===== src/rtl/inv_mixcol_seq.sv =====
// Column-serial InvMixColumns engine: one 32-bit column per cycle through a single
// GF(2^8) multiplier column, with valid/ready on both sides and a per-block bypass.
module inv_mixcol_seq (
    input  logic         clk,
    input  logic         rst,
    input  logic         in_valid,
    output logic         in_ready,
    input  logic [0:127] value_i,
    input  logic         bypass_i,
    output logic         out_valid,
    input  logic         out_ready,
    output logic [0:127] value_o,
    output logic         busy
);

    typedef enum logic [1:0] {IDLE, COL, DONE} state_t;

    state_t       state_q, state_d;
    logic [0:127] src_q, res_q;
    logic         byp_q;
    logic [1:0]   col_q;
    logic         accept;
    logic [0:31]  col_word, mix_word, res_col;

    function automatic logic [7:0] xtime(input logic [7:0] b);
        return {b[6:0], 1'b0} ^ (8'h1b & {8{b[7]}});
    endfunction

    // 09/0b/0d/0e are assembled from the x2/x4/x8 doubling chain of each byte
    function automatic logic [0:31] inv_col(input logic [0:31] c);
        logic [7:0] x1 [4];
        logic [7:0] x2 [4];
        logic [7:0] x4 [4];
        logic [7:0] x8 [4];
        logic [7:0] m9 [4];
        logic [7:0] mb [4];
        logic [7:0] md [4];
        logic [7:0] me [4];
        for (int k = 0; k < 4; k++) begin
            x1[k] = c[8*k +: 8];
            x2[k] = xtime(x1[k]);
            x4[k] = xtime(x2[k]);
            x8[k] = xtime(x4[k]);
            m9[k] = x8[k] ^ x1[k];
            mb[k] = x8[k] ^ x2[k] ^ x1[k];
            md[k] = x8[k] ^ x4[k] ^ x1[k];
            me[k] = x8[k] ^ x4[k] ^ x2[k];
        end
        return {me[0] ^ mb[1] ^ md[2] ^ m9[3],
                m9[0] ^ me[1] ^ mb[2] ^ md[3],
                md[0] ^ m9[1] ^ me[2] ^ mb[3],
                mb[0] ^ md[1] ^ m9[2] ^ me[3]};
    endfunction

    always_comb begin
        col_word = src_q[{col_q, 5'd0} +: 32];
        mix_word = inv_col(col_word);
        res_col  = byp_q ? col_word : mix_word;
    end

    // in_ready in DONE follows out_ready combinationally so a new block can
    // be accepted on the same edge the finished one leaves
    always_comb begin
        state_d   = state_q;
        in_ready  = 1'b0;
        out_valid = 1'b0;
        busy      = 1'b0;
        case (state_q)
            IDLE: begin
                in_ready = 1'b1;
                if (in_valid) state_d = COL;
            end
            COL: begin
                busy = 1'b1;
                if (col_q == 2'd3) state_d = DONE;
            end
            DONE: begin
                busy      = 1'b1;
                out_valid = 1'b1;
                in_ready  = out_ready;
                if (out_ready) state_d = in_valid ? COL : IDLE;
            end
            default: state_d = IDLE;
        endcase
    end

    assign accept  = in_valid & in_ready;
    assign value_o = res_q;

    always_ff @(posedge clk) begin
        if (rst) begin
            state_q <= IDLE;
            src_q   <= '0;
            res_q   <= '0;
            byp_q   <= 1'b0;
            col_q   <= 2'd0;
        end else begin
            state_q <= state_d;
            if (accept) begin
                src_q <= value_i;
                byp_q <= bypass_i;
                col_q <= 2'd0;
            end
            // col_q wraps 3->0 on the last column, leaving it ready for the next block
            if (state_q == COL) begin
                res_q[{col_q, 5'd0} +: 32] <= res_col;
                col_q                      <= col_q + 2'd1;
            end
        end
    end

endmodule


===== config.mk =====
export PLATFORM = asap7
export DESIGN_NAME = inv_mixcol_seq
export DESIGN_NICKNAME = d
export VERILOG_FILES = /design/src/rtl/inv_mixcol_seq.sv
export SDC_FILE = /design/constraint.sdc
export NUM_CORES = 1
export LEC_CHECK = 0
export BUFFER_PORTS_ARGS = -buffer_cell BUFx3_ASAP7_75t_R
export CAP_MARGIN = 20
export CORE_ASPECT_RATIO = 1.5
export CORE_MARGIN = 2
export CORE_UTILIZATION = 40
export CORNER = TC
export CTS_BUF_LIST = BUFx16f_ASAP7_75t_R
export DETAILED_ROUTE_END_ITERATION = 8
export SYNTH_ARGS = -nofsm -noshare
export SYNTH_HDL_FRONTEND = slang
export SYNTH_SLANG_ARGS = --single-unit

===== constraint.sdc =====
# times in ps, capacitances in fF
create_clock -name clk -period 1190 [get_ports clk]
set_input_delay 238 -clock clk [delete_from_list [all_inputs] [get_ports clk]]
set_output_delay 238 -clock clk [all_outputs]
set_load 2 [all_outputs]

==> summary.md, run 1 <==
| Metric | Value |
|---|---|
| Sequential-to-total area share from yosys stat | `36.6%` |
| Leakage | `218 nW` |
| GP Congestion | `0.577` |
| Kind of critical path | `reg2reg` |
| M4 Wirelength | `516 um` |
| Post-layout power | `0.00107 W` |
| Most used cell, CP | `XNOR2x1` |
| Final setup TNS | `0 ps` |
| # nets final | `1,874` |
| Final hold vios | `0` |
| R2R cell count | `11` |
| Required time worst endpoint | `1253 ps` |
| CP startpoint | `col_q[0]` |
| Data arrival, critical path | `746 ps` |
| Worst skew pair latency | `73 ps` |
| First-pass GRT wire length | `7790 um` |
| Fillers | `2,663` |
| TritonCTS clock tree | `built` |
| Root buf cell | `BUFx16f` |
| Worst slew pin tran | `392 ps` |
| Simple-gate share of the synthesized area | `16.4%` |
| Total Die Area | `722 um^2` |
| Clock Skew | `8.43 ps` |
| Port Buf Inserts | `263` |
| Num CTS Buffers | `15` |
| Initial Util | `40.8%` |
| Register area | `76.1 um^2` |
| Drt wl/cell | `2.76 um` |
| Clk sinks | `261` |
| Post-route insts no fill | `1,953` |
| Crit path cell chain | `BUFx3, OA211x2, NOR2x2, XOR2x1, XNOR2x2, XNOR2x1, XNOR2x1, XNOR2x1, XNOR2x1, OA21x2, OA211x2` |
| Clock Tree Buf Depth | `3` |
| Critical Path Sink Type | `register` |
| Core Rows | `102` |
| Synthesis Warnings | `1` |
| Max-slew violations | `69` |
| Multi-input logic area | `114 um^2` |
| Critical Path Sink | `value_o[116]` |
| Cell depth of the worst setup path | `11` |
| Post-route antenna net violation count | `0` |
| Slowest stage cell, crit path | `DFFHQNx3` |
| GRT overflow | `0` |
| Avg Cell Area, Syn | `0.133 um^2` |
| Hold depth | `2` |
| Worst-path clk slew | `18 ps` |
| Post-synth top area share | `36.6%` |
| Largest family of logic cells by synthesized area | `compound AO/OA/AOI/OAI gates` |
| GRT Total Usage | `8.64%` |
| DRT iter0 DRCs | `446` |
| Hpwl dp | `4130 um` |
| Post-DP Area | `229 um^2` |
| Syn Nets | `1,695` |
| Synth area leader | `DFFHQNx1` |
| Final min period | `683 ps` |
| Largest net degree at the start of global routing | `144` |
| Adder and majority gate portion of the synthesized area | `0%` |
| Vias per std cell | `7.07` |
| Reg2Reg Setup Slack | `507 ps` |
| Pwr dens | `4560 nW/um^2` |
| Worst Setup Start Kind | `register` |
| Synth cell types | `25` |
| CTS resizes | `0` |
| H-tree levels | `1` |
| Post-layout util | `46.0%` |
| Crit-path max FO | `71` |
| Post-synthesis register bit count | `261` |
| Share of cells above drive strength 1 | `53.2%` |
| Post-route cell area | `235 um^2` |
| 1st-pass router iterations | `4` |
| Antenna cells | `0` |
| Failing checks | `slew limit` |
| I/O pin cnt | `264` |
| Syn-to-layout area delta | `12.8%` |
| Dpl cells | `1,928` |
| Die Height | `31.9 um` |
| Worst slew margin | `-22.4%` |
| Setup-failing EPs final | `0` |
| # hold bufs at CTS | `0` |
| Reg-to-Reg Start | `col_q[0]` |
| Max VDD drop | `0.00164 V` |
| Synth area leaders | `DFFHQNx1, OA211x2, XNOR2x2` |
| Period utilization | `57.4%` |
| Fmax | `1470 MHz` |
| WL M2 | `2060 um` |
| DRT Wirelength | `5400 um` |
| Syn Inst Count | `1,562` |
| Synthesized area | `208 um^2` |
| Status | `finished with violations` |
| Vias in the first global route | `12,494` |
| Vias | `13,814` |
| XOR/XNOR Fraction of Synth Area | `16.8%` |
| Post-synthesis compound-gate area fraction | `21.5%` |
| DRC violations left | `0` |
| Wire length on M3 | `2610 um` |
| Post-CTS setup buffers | `0` |
| Die Width | `22.6 um` |
| Tightest Hold Check Type | `reg2reg` |
| Slowest stage delay, CP | `143 ps` |
| CP delay by family, top | `XOR/XNOR gates` |
| Unrepaired setup endpoints after global routing | `no` |
| R2R Path End | `value_o[116]` |
| Core area | `510 um^2` |
| Bufs and invs on worst path | `1` |
| Max Cap Viol | `0` |
==> synth_stat cells <==
cell      number
OA211x2      295
DFFHQNx1     261
NAND2x1      221
INVx1        201
XNOR2x2      148
BUFx2         95
OR2x2         71
OA21x2        68
XNOR2x1       39
OR3x1         33
NOR2x1        28
XOR2x2        24
AND2x2        14
AOI22x1       12
NOR2x2        10
AO21x1         8
BUFx6f         6
AND3x1         5
BUFx3          5
BUFx4f         5
AO32x1         4
AOI21x1        3
XOR2x1         3
BUFx12f        2
AO22x1         1
==> state kept, by name, summed over array words and instances, names as in the netlist <==
register / flops
byp_q: 1
state_q: 2
col_q: 2
src_q: 128
value_o: 128
==> worst register-to-register path: stages (launching register included) <==
cell,delay (ps)
DFFHQNx3,143
BUFx3,119
OA211x2,104
NOR2x2,37
XOR2x1,40
XNOR2x2,49
XNOR2x1,31
XNOR2x1,32
XNOR2x1,34
XNOR2x1,26
OA21x2,28
OA211x2,32
==> area by class of cell <==
class	instances	area share (%)
multi-input combinational	987	48.5
sequential	261	32.5
timing repair buffer	275	10.3
inverter	201	3.77
tap	204	2.54
clock buffer	16	2.19
clock inverter	9	0.261
==> how the worst min path moves through the flow <==
stage	to	from
global placement	value_o[124]	value_o[124]
floorplan	src_q[100]	src_q[100]
detailed placement	value_o[124]	value_o[124]
CTS	value_o[124]	value_o[124]
finish	value_o[124]	value_o[124]
global route	value_o[124]	value_o[124]
==> power by group <==
group / switching (W) / internal (W)
sequential: 0.0000135 / 0.000290
clock: 0.0000934 / 0.0000955
combinational: 0.000263 / 0.000313
total: 0.000370 / 0.000699
==> routing by layer <==
layer	vias up	share of wire (%)	GRT usage, %
M1	5428	-	-
M2	7537	38	18.7
M3	697	48	17.6
M4	152	9.6	3.41
M5	0	3.9	2.28
M6	0	0	0
M7	-	0	0
==> logic make-up after synthesis <==
| logic type | Yosys count |
|---|---|
| AO/OA/AOI/OAI | 391 |
| buffers and inverters | 314 |
| flip-flops | 261 |
| AND/OR/NAND/NOR | 382 |
| XOR/XNOR | 214 |
==> cell usage in the layout (no fill, tap or decap), drive strengths merged <==
cell,count
AOI22,12
DFFHQN,261
NOR2,38
NAND2,221
AND3,5
XNOR2,187
AO21,8
OA211,295
AND2,14
INV,210
OR3,33
OR2,71
AO32,4
OA21,68
AO22,1
BUF,291
XOR2,27
AOI21,3
==> metrics by stage <==
stage,setup slack [ps],hold WS (ps)
floorplan,670,74.2
global placement,535,67.6
detailed placement,529,67.8
CTS,527,67.7
global route,482,69.8
finish,507,67.9
Power figures use the tool's default switching activity.
==> run 2: changes to the inputs <==
- ABC_AREA: unset -> 1
- clock period: 1190 -> 560 ps (I/O delays scaled with it)
==> summary.md, run 2 <==
| Metric | Value |
|---|---|
| Synthesized area | `240 um^2 (+15%)` |
| Worst Setup Start Kind | `register` |
| Die Width | `24.0 um (+6.0%)` |
| GRT overflow | `0 (unchanged)` |
| Worst-path clk slew | `18 ps (about the same)` |
| Drt wl/cell | `2.74 um (-0.91%)` |
| Multi-input logic area | `141 um^2 (+24%)` |
| GRT Total Usage | `9.08% (+0.44 points)` |
| Leakage | `243 nW (+12%)` |
| Kind of critical path | `reg2reg` |
| Sequential-to-total area share from yosys stat | `31.8% (-4.8 points)` |
| Core Rows | `110 (+7.8%)` |
| Root buf cell | `BUFx16f` |
| Vias | `16,568 (+20%)` |
| Most frequent cells after synthesis | `INVx1, DFFHQNx1, OA21x2` |
| Most used cell, CP | `AOI21x1` |
| CP delay by family, top | `simple AND/OR/NAND/NOR gates` |
| Critical Path Sink Type | `register` |
| Max-slew violations | `0 (-100%)` |
| TritonCTS clock tree | `built` |
| DRC violations left | `0 (unchanged)` |
| 1st-pass router iterations | `3 (-1)` |
| Synth area leaders | `DFFHQNx1, XOR2x2, AOI21x1` |
| Synthesis Warnings | `1 (unchanged)` |
| Async SR Flop Fraction | `0% (unchanged)` |
| Commonest cells after routing, fill and taps aside | `INVx1, BUFx3, DFFHQNx1` |
| M4 usage | `3.25% (-0.16 points)` |
| Max Cap Viol | `0 (unchanged)` |
| Antenna cells | `0 (unchanged)` |
| Port Buf Inserts | `263 (unchanged)` |
| Fillers | `3,016 (+13%)` |
| DRT iter0 DRCs | `315 (-29%)` |
| Status | `completed` |
| Crit-path max FO | `37 (-48%)` |
| First-pass GRT wire length | `9310 um (+20%)` |
| Data arrival, critical path | `590 ps (-156 ps)` |
| Worst slew margin | `12.3% (+35 points)` |
| Most frequent cell after synthesis | `INVx1` |
| Syn Inst Count | `1,895 (+21%)` |
| Total Die Area | `815 um^2 (+13%)` |
| Register area | `76.1 um^2 (unchanged)` |
| Worst Slack Setup Final | `23.1 ps (-484 ps)` |
| GP Congestion | `0.643 (+11%)` |
| Final hold vios | `0 (unchanged)` |
| Synth area leader | `DFFHQNx1` |
| Max VDD drop | `0.00275 V (+68%)` |
| Post-synthesis register bit count | `261 (unchanged)` |
| Core area | `592 um^2 (+16%)` |
| Num CTS Buffers | `15 (unchanged)` |
| # hold bufs at CTS | `0 (unchanged)` |
| Bufs and invs on worst path | `4 (+3)` |
| Avg Cell Area, Syn | `0.126 um^2 (-5.0%)` |
| Main synth FF type | `DFFHQNx1` |
| Slowest stage delay, CP | `97 ps (-47 ps)` |
| Vias per std cell | `7.12 (+0.66%)` |
| GRT M3 Usage | `18.7% (+1.0 points)` |
| Unrepaired setup endpoints after global routing | `no` |
| Period utilization | `95.9% (+39 points)` |
| Post-route antenna net violation count | `0 (unchanged)` |
| I/O pin cnt | `264 (unchanged)` |
| Required time worst endpoint | `613 ps (-641 ps)` |
| Largest net degree at the start of global routing | `107 (-26%)` |
| Final min period | `537 ps (-146 ps)` |
| Crit path cell chain | `BUFx6f, NOR2x1, INVx1, AOI21x1, NOR2x1, NAND2x1, NAND2x2, INVx2, AOI21x1, INVx1, AOI21x1, OAI21x1, NAND2x1, XOR2x2, AOI21x1, AOI21x1` |
| Pwr dens | `8510 nW/um^2 (+87%)` |
| Synth cell types | `32 (+28%)` |
| Worst skew pair latency | `72 ps (about the same)` |
| Syn Nets | `2,028 (+20%)` |
| Setup-failing EPs final | `0 (unchanged)` |
| Syn-to-layout area delta | `12.4%` |
| Initial Util | `40.5% (-0.29 points)` |
| Hpwl dp | `5050 um (+22%)` |
| Die Height | `34.0 um (+6.4%)` |
| Clock Skew | `8.16 ps (-0.263 ps)` |
| Final setup TNS | `0 ps (unchanged)` |
| Slowest stage cell, crit path | `DFFHQNx2` |
| DRT Wirelength | `6370 um (+18%)` |
| Pre-CTS setup slack | `32.2 ps (-497 ps)` |
| Gr busiest metal | `M2` |
| Vias in the first global route | `14,910 (+19%)` |
| Clock Tree Buf Depth | `3 (unchanged)` |
| Leading cell type in the layout, fill and taps excluded | `INVx1` |
| H-tree levels | `1 (unchanged)` |
| Clk sinks | `261 (unchanged)` |
| Tightest Hold Check Type | `in2reg` |
| Share of cells above drive strength 1 | `39.0% (-14 points)` |
| Worst slew pin tran | `281 ps (-111 ps)` |
| GR Util M2 | `20.1% (+1.4 points)` |
| Post-synth top area share | `31.8% (-4.8 points)` |
| # nets final | `2,233 (+19%)` |
| Fmax | `1860 MHz (+27%)` |
-- run 2: path summary, 6_finish.rpt --
kind / startpoint / end / slack [ps] / cells past startpoint
max: col_q[0] / value_o[3] / 23 / 16
min reg2reg: value_o[31] / value_o[31] / 66 / 2
min: bypass_i / byp_q / 59 / 2
max reg2reg: col_q[0] / value_o[3] / 23 / 16
-- run 2: area by class of cell --
type / count / share of cell area [%]
repair buffers: 296 / 9.86
inverters: 297 / 4.96
well taps: 220 / 2.38
flip-flops and latches: 261 / 28.3
multi-input cells: 1229 / 52.3
clock buffers: 17 / 2.03
clock inverters: 7 / 0.152
-- run 2: cell families (layout without fill, tap and decap cells) --
group           count (synthesis)  count (layout)  synth area share (%)
compound gates                720             720                  32.3
xor+xnor                      222             222                  15.0
buf+inv                       405             617                  9.39
flops                         261             261                  31.8
simple gates                  287             287                  11.6
-- run 2: what timing repair did --
| item | 4_1_cts | 5_1_grt |
|---|---|---|
| setup buffers | 0 | 0 |
| setup endpoints to repair | 0 | 4 |
| gates resized for setup | 0 | 1 |
-- run 2: worst register-to-register path: cells and delay by family, from the launching register on --
| kind | cells | stage delay, ps |
|---|---|---|
| XOR/XNOR | 1 | 35 |
| buffers and inverters | 4 | 123 |
| flip-flops | 1 | 97 |
| AND/OR/NAND/NOR | 5 | 147 |
| AO/OA/AOI/OAI | 6 | 118 |
-- run 2: where the power goes --
part / switching [W] / leakage, nW / total (W) / internal (W)
clock: 0.000196 / 9.06 / 0.000409 / 0.000213
sequential: 0.0000225 / 58.5 / 0.000630 / 0.000607
combinational: 0.000662 / 176 / 0.00125 / 0.000590
-- run 2: metrics by stage --
stage | utilization, % | cell area (um^2) | total power (W) | std cells | hold slack (ps)
after detailed placement | 44.5 | 263 | 0.00190 | 2303 | 66.3
final | 45.5 | 269 | 0.00229 | 2327 | 59.2
after global placement | 44.5 | 263 | 0.00190 | 2303 | 66.0
after floorplan | - | 240 | 0.00171 | 1895 | 64.4
after CTS | 45.5 | 269 | 0.00230 | 2327 | 54.0
after global routing | 45.5 | 269 | 0.00236 | 2327 | 56.2
-- run 2: layer usage --
metal	routed length, um	share of wire, %
M2	2470	39
M6	0	0
M4	627	9.8
M7	0	0
M5	199	3.1
M3	3080	48
==> run 3: changes to the inputs <==
- CORE_MARGIN: 2 -> 0.5
- PLACE_DENSITY: unset -> 0.67
- SLEW_MARGIN: unset -> 15
==> summary.md, run 3 (same netlist as run 2, synthesis figures left out) <==
| Metric | Value |
|---|---|
| Status | `finished with violations` |
| Failing checks | `slew limit` |
| Commonest cells after routing, fill and taps aside | `INVx1, BUFx3, DFFHQNx1` |
| Syn-to-layout area delta | `12.4% (about the same)` |
| Drt wl/cell | `2.48 um (-9.3%)` |
| Max-slew violations | `15 (+15)` |
| # hold bufs at CTS | `0 (unchanged)` |
| Post-layout power | `0.00227 W (-0.77%)` |
| CP startpoint | `col_q[1]` |
| DRT iter0 DRCs | `185 (-41%)` |
| Leading cell type in the layout, fill and taps excluded | `INVx1` |
| Die Width | `21.0 um (-13%)` |
| # nets final | `2,235 (+0.090%)` |
| Largest net degree at the start of global routing | `113 (+5.6%)` |
| Hpwl dp | `4430 um (-12%)` |
| Core area | `592 um^2 (unchanged)` |
| Port Buf Inserts | `263 (unchanged)` |
| Leakage | `244 nW (about the same)` |
| Max VDD drop | `0.00317 V (+15%)` |
| Worst skew pair latency | `71 ps (-2 ps)` |
| Clock Tree Buf Depth | `3 (unchanged)` |
| Wire length on M3 | `2910 um (-5.6%)` |
| GP Congestion | `0.615 (-4.5%)` |
| Vias per std cell | `7.13 (about the same)` |
| Initial Util | `40.5% (unchanged)` |
| Reg2Reg Setup Slack | `28 ps (+5 ps)` |
| DRC violations left | `0 (unchanged)` |
| H-tree levels | `1 (unchanged)` |
| First-pass GRT wire length | `8700 um (-6.6%)` |
| Die Height | `31.0 um (-8.8%)` |
| Worst slew pin tran | `331 ps (+49.8 ps)` |
| TritonCTS clock tree | `built` |
| Antenna cells | `0 (unchanged)` |
| Tightest Hold Check Type | `in2reg` |
| Final setup TNS | `0 ps (unchanged)` |
| M4 Wirelength | `466 um (-26%)` |
| Clock Skew | `6.43 ps (-1.74 ps)` |
| Share of cells above drive strength 1 | `39.0% (about the same)` |
| Unrepaired setup endpoints after global routing | `no` |
| 1st-pass router iterations | `4 (+1)` |
| Pwr dens | `8450 nW/um^2 (-0.74%)` |
| Worst-path clk slew | `19 ps (about the same)` |
| WL M2 | `2280 um (-7.7%)` |
| Fillers | `2,954 (-2.1%)` |
| Setup-failing EPs final | `0 (unchanged)` |
| Total Die Area | `650 um^2 (-20%)` |
| Max Cap Viol | `0 (unchanged)` |
| Reg-to-Reg Start | `col_q[1]` |
| Dpl cells | `2,301 (-0.087%)` |
| Crit-path max FO | `24 (-35%)` |
| Critical Path Sink Type | `register` |
| Worst Min Path Start | `value_i[99]` |
| Worst slew margin | `-3.28% (-16 points)` |
| Data arrival, critical path | `583 ps (-7 ps)` |
| Worst Setup Start Kind | `register` |
| GRT overflow | `0 (unchanged)` |
| Required time worst endpoint | `611 ps (-2 ps)` |
| Fmax | `1880 MHz (+0.93%)` |
| Core Rows | `110 (unchanged)` |
| Final min period | `532 ps (-4.93 ps)` |
| Root buf cell | `BUFx16f` |
| Final hold vios | `0 (unchanged)` |
| Vias in the first global route | `15,400 (+3.3%)` |
| Vias | `16,591 (+0.14%)` |
| Clk sinks | `261 (unchanged)` |
| GRT Total Usage | `10.6% (+1.6 points)` |
| Period utilization | `95.0% (-0.88 points)` |
| Num CTS Buffers | `15 (unchanged)` |
| DRT Wirelength | `5780 um (-9.3%)` |
| Post-route insts no fill | `2,328 (+0.043%)` |
| Post-route antenna net violation count | `0 (unchanged)` |
| Kind of critical path | `reg2reg` |
| I/O pin cnt | `264 (unchanged)` |
-- run 3: cell count changes in the layout (fill, tap and decap cells not counted), sizes merged --
cell,delta
INV,+1
-- run 3: worst max-delay path: stages (launching register included) --
cell and delay [ps]:
DFFHQNx2 88, INVx4 15, BUFx3 56, NAND2x2 37, OAI22x1 23, NOR2x1 30
XOR2x2 56, XOR2x2 58, INVx3 13, AOI21x1 26, OAI21x1 21, INVx2 12
OAI21x1 10, NAND2x1 15, AOI21x1 23, AOI21x1 22
-- run 3: area by class of cell --
cell class | instances | area [um^2] | share of cell area (%)
timing repair buffer | 298 | 27.0 | 10.0
sequential | 261 | 76.2 | 28.3
inverter | 297 | 13.3 | 4.95
clock buffer | 15 | 4.81 | 1.79
multi-input combinational | 1229 | 141 | 52.4
tap | 220 | 6.42 | 2.38
clock inverter | 8 | 0.569 | 0.211
-- run 3: where the power goes --
group | switching, W | internal (W)
logic | 0.000663 | 0.000592
registers | 0.0000223 | 0.000608
clock network | 0.000198 | 0.000191
total | 0.000883 | 0.00139
-- run 3: worst paths after layout --
check / to / depth (start not counted)
worst min register to register: value_o[29] / 2
worst min-delay path: src_q[99] / 2
worst max register to register: value_o[12] / 15
worst max-delay path: value_o[12] / 15
-- run 3: per-layer routing --
metal	part of all wire [%]	global-route usage (%)	up-vias
M2	39	25.2	9125
M5	2.2	1.90	2
M7	0.017	0	-
M3	50	22.6	894
M6	0	0	2
M1	-	-	6465
M4	8.1	1.69	103
-- run 3: through the flow --
stage	setup WS (ps)	area [um^2]	util (%)	hold WS, ps
global placement	24.7	263	44.5	66.1
global route	8.50	269	45.5	56.9
floorplan	107	240	-	64.4
CTS	15.3	269	45.4	54.9
finish	28.0	269	45.5	61.9
detailed placement	18.1	263	44.5	66.1
-- run 3: timing repair --
action                                  4_1_cts  5_1_grt
resized for setup                             0        1
setup buffers                                 0        0
hold endpoints to repair                      0        0
endpoints found under the setup margin        0        4
